<file path="config.mk">
export PLATFORM = ihp-sg13g2
export DESIGN_NAME = seq_chunk_adder_ctrl
export DESIGN_NICKNAME = d
export VERILOG_FILES = /design/src/rtl/seq_chunk_adder_ctrl.sv
export SDC_FILE = /design/constraint.sdc
export NUM_CORES = 1
export LEC_CHECK = 0
export ABC_CLOCK_PERIOD_IN_PS = 1200
export BUFFER_PORTS_ARGS = -buffer_cell sg13g2_buf_2
export CORE_MARGIN = 24
export CORE_UTILIZATION = 25
export CTS_BUF_LIST = sg13g2_buf_4
export DETAILED_ROUTE_END_ITERATION = 7
export PLACE_DENSITY = 0.48
export SYNTH_ARGS = -nofsm -noshare
export SYNTH_HDL_FRONTEND = slang
export SYNTH_SLANG_ARGS = --single-unit
export TNS_END_PERCENT = 30
</file>
<file path="constraint.sdc">
create_clock -name clk -period 1.2 [get_ports clk]
set_clock_uncertainty 0.05 [all_clocks]
set_input_delay 0.18 -clock clk [delete_from_list [all_inputs] [get_ports clk]]
set_output_delay 0.18 -clock clk [all_outputs]
set_load 0.01 [all_outputs]
</file>
<file path="src/rtl/seq_chunk_adder_ctrl.sv">
// seq_chunk_adder_ctrl: multi-cycle add/subtract, one CHUNK-bit ripple slice per clock, LSB chunk first.
module seq_chunk_adder_ctrl #(
  parameter int WIDTH = 32,
  parameter int CHUNK = 4
) (
  input  logic             clk,
  input  logic             rst,
  input  logic             start,
  input  logic             sub,
  input  logic [WIDTH-1:0] a,
  input  logic [WIDTH-1:0] b,
  output logic             busy,
  output logic             done,
  output logic [WIDTH-1:0] sum,
  output logic             cout,
  output logic             overflow
);
  localparam int NCHUNK = WIDTH / CHUNK;
  localparam int CW = (NCHUNK > 1) ? $clog2(NCHUNK) : 1;
  typedef enum logic {IDLE, RUN} state_t;
  state_t           state_q, state_d;
  logic [CW-1:0]    cnt_q, cnt_d;
  logic             carry_q, carry_d, msb_a_q, msb_a_d, msb_b_q, msb_b_d;
  logic [WIDTH-1:0] opa_q, opa_d, opb_q, opb_d, work_q, work_d, eff_b;
  logic             done_q, done_d, cout_q, cout_d, ovf_q, ovf_d;
  logic [WIDTH-1:0] sum_q, sum_d;
  logic [CHUNK:0]   slice;
  assign eff_b = sub ? ~b : b;
  assign slice = {1'b0, opa_q[CHUNK-1:0]} + {1'b0, opb_q[CHUNK-1:0]} + (CHUNK+1)'(carry_q);
  always_comb begin
    state_d = state_q;
    cnt_d   = cnt_q;
    carry_d = carry_q;
    opa_d   = opa_q;
    opb_d   = opb_q;
    work_d  = work_q;
    msb_a_d = msb_a_q;
    msb_b_d = msb_b_q;
    done_d  = 1'b0;
    sum_d   = sum_q;
    cout_d  = cout_q;
    ovf_d   = ovf_q;
    if (state_q == IDLE) begin
      if (start) begin
        opa_d   = a;
        opb_d   = eff_b;
        carry_d = sub;
        cnt_d   = '0;
        msb_a_d = a[WIDTH-1];
        msb_b_d = eff_b[WIDTH-1];
        state_d = RUN;
      end
    end else begin
      // each slice result enters at the top, so after NCHUNK shifts chunk 0 sits at the bottom
      work_d  = (work_q >> CHUNK) | (WIDTH'(slice[CHUNK-1:0]) << (WIDTH - CHUNK));
      opa_d   = opa_q >> CHUNK;
      opb_d   = opb_q >> CHUNK;
      carry_d = slice[CHUNK];
      cnt_d   = cnt_q + CW'(1);
      if (cnt_q == CW'(NCHUNK - 1)) begin
        sum_d   = work_d;
        cout_d  = slice[CHUNK];
        ovf_d   = (msb_a_q == msb_b_q) && (work_d[WIDTH-1] != msb_a_q);
        done_d  = 1'b1;
        state_d = IDLE;
      end
    end
  end
  always_ff @(posedge clk) begin
    if (rst) begin
      state_q <= IDLE;
      cnt_q   <= '0;
      carry_q <= 1'b0;
      opa_q   <= '0;
      opb_q   <= '0;
      work_q  <= '0;
      msb_a_q <= 1'b0;
      msb_b_q <= 1'b0;
      done_q  <= 1'b0;
      sum_q   <= '0;
      cout_q  <= 1'b0;
      ovf_q   <= 1'b0;
    end else begin
      state_q <= state_d;
      cnt_q   <= cnt_d;
      carry_q <= carry_d;
      opa_q   <= opa_d;
      opb_q   <= opb_d;
      work_q  <= work_d;
      msb_a_q <= msb_a_d;
      msb_b_q <= msb_b_d;
      done_q  <= done_d;
      sum_q   <= sum_d;
      cout_q  <= cout_d;
      ovf_q   <= ovf_d;
    end
  end
  assign busy     = (state_q == RUN);
  assign done     = done_q;
  assign sum      = sum_q;
  assign cout     = cout_q;
  assign overflow = ovf_q;
endmodule

</file>
==> flow_metrics.py, run 1 <==
metrics = {
    "floorplanning": {
        "die_width_um": 267,
        "dieArea_um2": 71200,
        "initial_core_util": 0.254,
        "io_pins": 104,
        "rows": 57,
        "coreArea_um2": 47100,
        "die_height_um": 267,
        "n_tap_cell": 0,
    },
    "setup_path": {
        "crit_type": "flip-flop to flip-flop",
        "cpPeakStageDelay_ps": 210,
        "crit_buf_inv": 0,
        "reg2reg_depth": 6,
        "r2r_slack_ps": 2,
        "worstSetupStartpointType": "flip-flop",
        "worstPathArrival_ps": 1410,
        "path_delay_family": "compound AO/OA/AOI/OAI gates",
        "crit_path_cell_trace": "a21o_2 -> nand3_1 -> a221oi_1 -> xnor2_1 -> mux2_2 -> a21oi_2",
        "critPathLaunch": "opb_q[0]",
        "reg2reg_to": "overflow",
        "cp_slowest_cell": "mux2_2",
        "r2r-start": "opb_q[0]",
        "critPathRequiredTime_ps": 1410,
        "worst-path-max-fanout": 4,
        "endpoint_kind": "flip-flop",
    },
    "pwr": {
        "pwr_density_cell_nw_per_um2": 634,
        "leakagePower_nw": 2010,
        "vdd_ir_drop_max_uv": 40200,
    },
    "drt": {
        "finalWirelength_um": 24900,
        "dr_wl_metal4_um": 120,
        "wl_per_cell_um": 22.6,
        "routed-wl-metal3_um": 11500,
        "antenna_left": 0,
        "drt_iter0_drc": 186,
        "via_count": 5497,
        "first_pass_iters": 4,
        "wl_metal2_um": 13200,
        "routed_via_density": 4.99,
        "drc": 0,
    },
    "min_path": {
        "holdCritPathClass": "input pin to flip-flop",
        "worstHoldEndpoint": "msb_b_q",
        "min-delay-start": "b[31]",
        "worstHoldPathCells": 4,
    },
    "flow_run": {
        "cap_violations": 0,
    },
    "run_status": {
        "violations": "fanout limit",
        "status": "complete, but fails checks",
    },
    "logic_synthesis": {
        "synth_cell_types": 25,
        "yosys.area.top_type": "dfrbpq_1",
        "synth_top_area_share": 0.549,
        "synth-seq-area-share": 0.549,
        "ys_warn_count": 1,
        "syn_area_um2": 12000,
        "synthTopCellsByArea": "dfrbpq_1 (55%), nand2_1 (13%), a21oi_1 (9.6%)",
        "synthCells": 739,
        "ys_ff_latch": 134,
        "postSynthAreaPerCell_um2": 16.2,
    },
    "grt": {
        "gr-total-overflow": 0,
        "grt_use_total": 0.0461,
        "grt_start_max_net_pins": 17,
        "grt_pass1_wl_um": 38100,
        "grt_pass1_vias": 5831,
        "antenna_found_initial": 0,
    },
    "layout": {
        "fin_nets": 1165,
        "n_fill_cell": 3199,
        "layout-drive-gt1-share": 0.180,
        "antenna_cells": 0,
        "register_area_um2": 6570,
        "post-route-cell-area_um2": 15500,
        "syn_to_final_growth_pct": 29.7,
        "multi_input_area_um2": 4960,
    },
    "placement": {
        "place_area_um2": 14400,
        "gp_congestion": 0.499,
        "hpwl_um": 19300,
        "portBuffers": 103,
    },
    "clock_tree": {
        "numCtsBuffers": 49,
        "cts.clk_slew.worst_paths_ps": 40,
        "insertion_delay_ps": 380,
        "root_buffer": "buf_4",
        "clock_sinks": 134,
        "clock_path_buffers": 3,
        "htreeDepth": 5,
        "tritoncts": "built",
    },
    "sta": {
        "worst_pin_slew_ps": 287,
        "min_period_ps": 1200,
        "slew_headroom": 0.886,
        "finalCritPeriodShare": 0.998,
        "fmax_mhz": 835,
        "rsz0062_at_grt": "true",
        "drv_slew": 0,
        "tns_ps": 0,
        "hold_viol_final": 0,
        "setup_viol": 0,
        "drv_fanout": 1,
    },
}
==> cells by family after synthesis <==
logic type / after synthesis / share of synthesized area
AO/OA/AOI/OAI: 169 / 0.130
XOR/XNOR: 42 / 0.0509
buffers and inverters: 61 / 0.0379
flip-flops: 134 / 0.549
multiplexers: 29 / 0.0441
other: 1 / 0.000606
AND/OR/NAND/NOR: 303 / 0.188
==> final cells by class <==
cell class / instances / area share
inverter: 3 / 0.00105
tie: 134 / 0.0626
sequential: 134 / 0.423
clock buffer: 49 / 0.0458
clock inverter: 6 / 0.00210
multi-input combinational: 543 / 0.319
timing repair buffer: 232 / 0.146
==> layout by cell type (no fill, tap or decap), types with 9 or more instances in the layout <==
cell type,count
xnor2_1,38
buf_4,54
nand2_1,208
buf_8,11
a21oi_1,126
tiehi,134
dlygate4sd3_1,16
inv_1,9
nor2_1,72
mux2_1,28
buf_2,122
o21ai_1,36
buf_1,78
dfrbpq_1,130
==> power breakdown <==
group	total [mW]	internal (mW)	switching (mW)
clock network	2.71	1.50	1.21
registers	6.31	6.24	0.0689
logic	0.813	0.386	0.427
==> cells in the mapped netlist (all sizes together) <==
master    n
inv       3
xnor2    38
mux2     29
a22oi     2
a21oi   128
nand2b    6
xor2      4
nand4     1
tiehi     1
nor3      3
and2      3
nand2   208
a221oi    2
nand3     1
a21o      1
o21ai    36
nor2     72
nor2b     6
or2       3
dfrbpq  134
buf      58
==> metrics by stage <==
step / setup slack, ps / cells / hold slack, ps / total power [mW] / utilization
floorplan: 2.45 / 872 / 223 / 6.85 / -
global placement: 7.09 / 1027 / 235 / 7.14 / 0.306
detailed placement: -13.6 / 1027 / 237 / 7.15 / 0.306
CTS: 0.0219 / 1089 / 0.888 / 9.92 / 0.325
global route: -73.9 / 1101 / 2.24 / 10.3 / 0.330
finish: 2.22 / 1101 / 35.1 / 9.84 / 0.330
==> tightest hold or removal path, stage by stage <==
cell and delay [ps]:
buf_2 70, xor2_1 90, nor2_1 60, nor3_1 40
==> worst max-delay path by stage <==
stage,end,depth (start not counted),slack [ps]
after global placement,overflow,6,7
after floorplan,overflow,6,2
final,overflow,6,2
after CTS,overflow,6,0.02
after global routing,carry_q,6,-70
after detailed placement,overflow,6,-10
==> what timing repair did <==
| item | CTS | global route |
|---|---|---|
| setup endpoints to repair | 2 | 34 |
| pin swaps | 2 | 5 |
| hold buffers | 7 | 9 |
| setup buffers | 0 | 3 |
| hold endpoints to repair | 8 | 9 |
| gates resized for setup | 6 | 14 |
==> routing by layer <==
metal / share of wire / vias up / GRT usage
Metal2: 0.53 / 2356 / 0.108
Metal5: 0 / - / 0
Metal1: - / 3115 / -
Metal3: 0.46 / 26 / 0.0790
Metal4: 0.0048 / 0 / 0
==> state kept, by name (all words and copies together), names as in the netlist <==
| signal | count |
|---|---|
| cnt_q | 3 |
| msb_a_q | 1 |
| overflow | 1 |
| opa_q | 32 |
| work_q | 28 |
| done | 1 |
| busy | 1 |
| msb_b_q | 1 |
| sum | 32 |
| cout | 1 |
| opb_q | 32 |
| carry_q | 1 |
No activity file was read; power rests on OpenSTA's default activity.
==> run 2: changes to the inputs <==
--- a/config.mk
+++ b/config.mk
@@ -8,10 +8,10 @@
 export ABC_CLOCK_PERIOD_IN_PS = 1200
 export BUFFER_PORTS_ARGS = -buffer_cell sg13g2_buf_2
 export CORE_MARGIN = 24
-export CORE_UTILIZATION = 25
+export CORE_UTILIZATION = 40
 export CTS_BUF_LIST = sg13g2_buf_4
 export DETAILED_ROUTE_END_ITERATION = 7
-export PLACE_DENSITY = 0.48
+export PLACE_DENSITY = 0.68
 export SYNTH_ARGS = -nofsm -noshare
 export SYNTH_HDL_FRONTEND = slang
 export SYNTH_SLANG_ARGS = --single-unit
==> run 2 against run 1 <==
Net effect:
- the flow finishes with violations (fanout limit, setup timing)
- core utilization up 19 points
- die area down 31%
- combinational power down 3.4%
- register-to-register slack about the same
- via count about the same
- global-route usage up 2.0 points
- final area down 1.3%
- hold slack worse by 14 ps
- power down 0.60%
- sequential share of layout area up 0.56 points
- sequential power about the same
- critical path depth unchanged
- largest cell class unchanged
==> flow_metrics.py, run 2 (synthesized netlist as in run 1, its figures left out) <==
metrics = {
    "run_status": {
        "status": "complete, but fails checks",
        "violations": "fanout limit, setup timing",
    },
    "sta": {
        "layout_setup_ws_ps": -0.0339,
        "hold_viol_final": 0,
        "rsz0062_at_grt": "true",
        "slew_headroom": 0.893,
        "setup_viol": 1,
        "drv_slew": 0,
        "fmax_mhz": 833,
        "min_period_ps": 1200,
        "hold_ws_ps": 21.1,
        "worst_pin_slew_ps": 269,
        "finalCritPeriodShare": 1.00,
        "drv_fanout": 1,
    },
    "drt": {
        "wl_per_cell_um": 21.3,
        "routed-wl-metal3_um": 10100,
        "highest_layer": "Metal4",
        "antenna_left": 0,
        "finalWirelength_um": 23300,
        "first_pass_iters": 4,
        "via_count": 5502,
        "routed_via_density": 5.03,
        "drc": 0,
        "drt_iter0_drc": 234,
        "dr_wl_metal4_um": 165,
        "wl_metal2_um": 13100,
    },
    "clock_tree": {
        "insertion_delay_ps": 390,
        "clock_sinks": 134,
        "htreeDepth": 5,
        "root_buffer": "buf_4",
        "cts.clk_slew.worst_paths_ps": 40,
        "tritoncts": "built",
        "clock_path_buffers": 3,
        "numCtsBuffers": 49,
    },
    "layout": {
        "fin_nets": 1157,
        "syn_to_final_growth_pct": 28.0,
        "final_cell_mix": "nand2_1 (208), tiehi (134), dfrbpq_1 (130), a21oi_1 (127), buf_2 (119)",
        "final_common_cell": "nand2_1",
        "layout-drive-gt1-share": 0.171,
        "antenna_cells": 0,
    },
    "min_path": {
        "holdCritPathClass": "input pin to flip-flop",
        "worstHoldPathCells": 5,
    },
    "floorplanning": {
        "dieArea_um2": 48800,
        "rows": 45,
        "n_tap_cell": 0,
        "initial_core_util": 0.407,
        "die_height_um": 221,
        "die_width_um": 221,
        "coreArea_um2": 29400,
        "io_pins": 104,
    },
    "pwr": {
        "vdd_ir_drop_max_uv": 8230,
        "pwr_density_cell_nw_per_um2": 638,
        "total_power_mw": 9.78,
        "leakagePower_nw": 936,
    },
    "setup_path": {
        "cpPeakStageDelay_ps": 210,
        "worst-path-max-fanout": 3,
        "path_delay_family": "compound AO/OA/AOI/OAI gates",
        "worstSetupStartpointType": "flip-flop",
        "endpoint_kind": "flip-flop",
        "reg2reg_depth": 6,
        "cp_slowest_cell": "mux2_2",
        "crit_path_cell_trace": "or2_2 -> nand3_1 -> a221oi_1 -> xnor2_1 -> mux2_2 -> a21oi_2",
        "worstPathArrival_ps": 1410,
        "crit_type": "flip-flop to flip-flop",
        "crit_buf_inv": 0,
        "critPathRequiredTime_ps": 1410,
        "worst-path-stages": 6,
    },
    "placement": {
        "portBuffers": 103,
        "gp_congestion": 0.533,
        "hpwl_um": 18100,
    },
    "grt": {
        "antenna_found_initial": 0,
        "grt_use_total": 0.0658,
        "grt_pass1_wl_um": 37100,
        "grt_start_max_net_pins": 17,
        "gr-total-overflow": 0,
        "grt_pass1_vias": 5844,
    },
    "flow_run": {
        "cap_violations": 0,
    },
}
[run 2: changes by cell type in the layout (fill, tap and decap cells not counted), sizes merged]
| cell | previous run | this run |
|---|---|---|
| buf | 265 | 264 |
| dlygate4sd3 | 16 | 9 |
[run 2: final timing paths]
path	end	slack (ps)	start
worst max-delay path	overflow	-0.03	opb_q[1]
worst min-delay path	opb_q[30]	20	b[30]
worst max register to register	overflow	-0.03	opb_q[1]
worst min register to register	sum[0]	250	work_q[4]
[run 2: cell type report]
cell class	count	area (µm²)
clock buffers	49	711
clock inverters	6	32.7
flip-flops and latches	134	6570
tie cells	134	973
repair buffers	224	2080
fillers	1760	14100
multi-input cells	543	4940
inverters	3	16.3
[run 2: repair_timing]
action | in CTS | in global routing
pin swaps | 3 | 0
setup endpoints to repair | 2 | 16
setup buffers | 1 | 2
hold buffers | 5 | 4
endpoints found under the hold margin | 5 | 4
resized for setup | 9 | 9
[run 2: worst min-delay path: stages]
cell     delay [ps]
buf_2            60
xnor2_1          70
nand2_1          50
o21ai_1          40
nor2_1           30
[run 2: metrics by stage]
stage                     cell area [µm²]  setup WS [ps]  TNS [ps]  utilization  std cells
after floorplan                     12900           2.45         0            -        872
after global placement              14300           7.44         0        0.487       1023
after detailed placement            14300          -27.1     -27.1        0.488       1026
after CTS                           15200           3.93         0        0.518       1087
after global routing                15300          -81.7      -235        0.521       1093
final                               15300        -0.0339   -0.0339        0.521       1093
[run 2: metal layers]
layer / up-vias / track usage
Metal1: 3100 / -
Metal2: 2362 / 0.166
Metal3: 40 / 0.104
Metal4: 0 / 0
Metal5: - / 0
[run 2: report_power, final]
group	total, mW	internal, mW	switching [mW]
sequential	6.31	6.24	0.0695
clock	2.68	1.50	1.18
combinational	0.785	0.366	0.419
total	9.78	8.11	1.67
==> run 3: changes to the inputs <==
--- a/config.mk
+++ b/config.mk
@@ -7,6 +7,7 @@
 export LEC_CHECK = 0
 export ABC_CLOCK_PERIOD_IN_PS = 1200
 export BUFFER_PORTS_ARGS = -buffer_cell sg13g2_buf_2
+export CORE_ASPECT_RATIO = 2
 export CORE_MARGIN = 24
 export CORE_UTILIZATION = 40
 export CTS_BUF_LIST = sg13g2_buf_4
==> run 3 against run 2 <==
Net effect:
- die area grew 2.1%
- routed wire length grew 2.8%
- sequential power is essentially flat
- via count grew 1.1%
- the flow still finishes with violations (fanout limit, setup timing)
- final cell count grew 0.18%
- global-route usage is essentially flat
==> flow_metrics.py, run 3 (synthesized netlist as in run 1, its figures left out) <==
metrics = {
    "grt": {
        "grt_pass1_wl_um": 37100,
        "grt_start_max_net_pins": 17,
        "grt_pass1_vias": 5742,
        "grt_use_total": 0.0656,
        "antenna_found_initial": 0,
        "gr-total-overflow": 0,
    },
    "setup_path": {
        "worst-path-max-fanout": 3,
        "critPathRequiredTime_ps": 1400,
        "cp_slowest_cell": "a221oi_1",
        "crit_path_cell_trace": "a21o_2 -> nand3_1 -> a221oi_1 -> xnor2_1 -> mux2_2 -> a21oi_2",
        "path_delay_family": "compound AO/OA/AOI/OAI gates",
        "crit_buf_inv": 0,
        "endpoint_kind": "flip-flop",
        "crit_type": "flip-flop to flip-flop",
        "cpPeakStageDelay_ps": 210,
        "worstPathArrival_ps": 1410,
        "worstSetupStartpointType": "flip-flop",
    },
    "pwr": {
        "p_seq_frac": 0.646,
        "clockPowerShare": 0.275,
        "vdd_ir_drop_max_uv": 27000,
        "swShare": 0.171,
        "leakagePower_nw": 938,
        "p_sw_mw": 1.68,
        "combPwrFrac": 0.080,
        "pwr_density_cell_nw_per_um2": 639,
        "p_int_mw": 8.10,
    },
    "layout": {
        "stdcell_count": 1095,
        "fin_nets": 1159,
        "final_cell_mix": "nand2_1 (207), tiehi (134), dfrbpq_1 (130), a21oi_1 (126), buf_2 (126)",
        "syn_to_final_growth_pct": 28.0,
        "antenna_cells": 0,
        "final_common_cell": "nand2_1",
        "layout-drive-gt1-share": 0.178,
    },
    "run_status": {
        "violations": "fanout limit, setup timing",
        "status": "complete, but fails checks",
    },
    "sta": {
        "fmax_mhz": 832,
        "drv_slew": 0,
        "worst_pin_slew_ps": 226,
        "slew_headroom": 0.910,
        "layout_setup_ws_ps": -1.55,
        "rsz0062_at_grt": "true",
        "hold_viol_final": 0,
        "setup_viol": 1,
        "finalCritPeriodShare": 1.00,
        "min_period_ps": 1200,
        "drv_fanout": 1,
    },
    "drt": {
        "routed_via_density": 5.08,
        "via_count": 5560,
        "finalWirelength_um": 24000,
        "first_pass_iters": 4,
        "wl_metal2_um": 14200,
        "routed-wl-metal3_um": 9320,
        "drt_iter0_drc": 241,
        "antenna_left": 0,
        "drc": 0,
        "wl_per_cell_um": 21.9,
        "dr_wl_metal4_um": 402,
    },
    "clock_tree": {
        "cts.clk_slew.worst_paths_ps": 40,
        "numCtsBuffers": 49,
        "root_buffer": "buf_4",
        "tritoncts": "built",
        "clock_sinks": 134,
        "clock_path_buffers": 3,
        "insertion_delay_ps": 380,
        "htreeDepth": 5,
    },
    "placement": {
        "dp_slack_ps": -23.1,
        "dp.cells": 1023,
        "gp_congestion": 0.509,
        "hpwl_um": 19000,
        "portBuffers": 103,
    },
    "flow_run": {
        "cap_violations": 0,
    },
    "floorplanning": {
        "dieArea_um2": 49800,
        "die_height_um": 293,
        "initial_core_util": 0.406,
        "coreArea_um2": 29500,
        "n_tap_cell": 0,
        "io_pins": 104,
        "die_width_um": 170,
        "rows": 64,
    },
    "min_path": {
        "holdCritPathClass": "input pin to flip-flop",
    },
}
## run 3: changes by cell type in the layout (fill, tap and decap cells not counted), sizes merged
cell | before | now
buf | 264 | 267
dlygate4sd3 | 9 | 8
## run 3: final timing paths
| kind | from | to | slack [ps] | cells after the start |
|---|---|---|---|---|
| worst min register to register | opa_q[27] | opa_q[23] | 240 | 2 |
| worst max register to register | opb_q[0] | overflow | -2 | 6 |
| worst max-delay path | opb_q[0] | overflow | -2 | 6 |
| worst min-delay path | b[31] | opb_q[31] | 30 | 4 |
## run 3: stage by stage
| stage | utilization | power (mW) | instance area [µm²] | TNS, ps | hold slack [ps] |
|---|---|---|---|---|---|
| after CTS | 0.515 | 9.81 | 15200 | -1.33 | 5.13 |
| after global placement | 0.485 | 7.11 | 14300 | 0 | 229 |
| after global routing | 0.519 | 10.2 | 15300 | -247 | 4.70 |
| after floorplan | - | 6.85 | 12900 | 0 | 223 |
| after detailed placement | 0.485 | 7.12 | 14300 | -23.1 | 236 |
| final | 0.519 | 9.78 | 15300 | -1.55 | 28.3 |
## run 3: layer usage
metal	global-route usage	part of all wire	vias up
Metal4	0	0.017	0
Metal3	0.0921	0.39	70
Metal2	0.179	0.59	2390
Metal1	-	-	3100
Metal5	0	0	-
## run 3: area by class of cell
class | instances | area [µm²]
clock inverters | 6 | 32.7
clock buffers | 49 | 711
tie cells | 134 | 973
repair buffers | 226 | 2050
multi-input cells | 543 | 4960
inverters | 3 | 16.3
flip-flops and latches | 134 | 6570
fillers | 1777 | 14200
## run 3: power by group through the flow
stage | Clock [mW] | Combinational (mW) | Sequential (mW)
after floorplan | 0 | 0.494 | 6.35
after global placement | 0 | 0.735 | 6.38
after detailed placement | 0 | 0.743 | 6.38
after CTS | 2.74 | 0.762 | 6.31
after global routing | 2.96 | 0.881 | 6.32
final | 2.69 | 0.781 | 6.31
## run 3: worst reg2reg max path: cells and delay by family, from the launching register on
kind	cells	stage delay, ps
xor gates and xnor gates	1	160
DFF	1	190
muxes	1	210
and+or+nand+nor	1	80
AOI/OAI and AO/OA	3	380
## run 3: what timing repair did
action	in CTS	in global routing
endpoints found under the setup margin	2	16
pin swaps	4	1
hold buffers	6	2
gates resized for setup	7	9
setup buffers	2	7
hold endpoints to repair	7	2
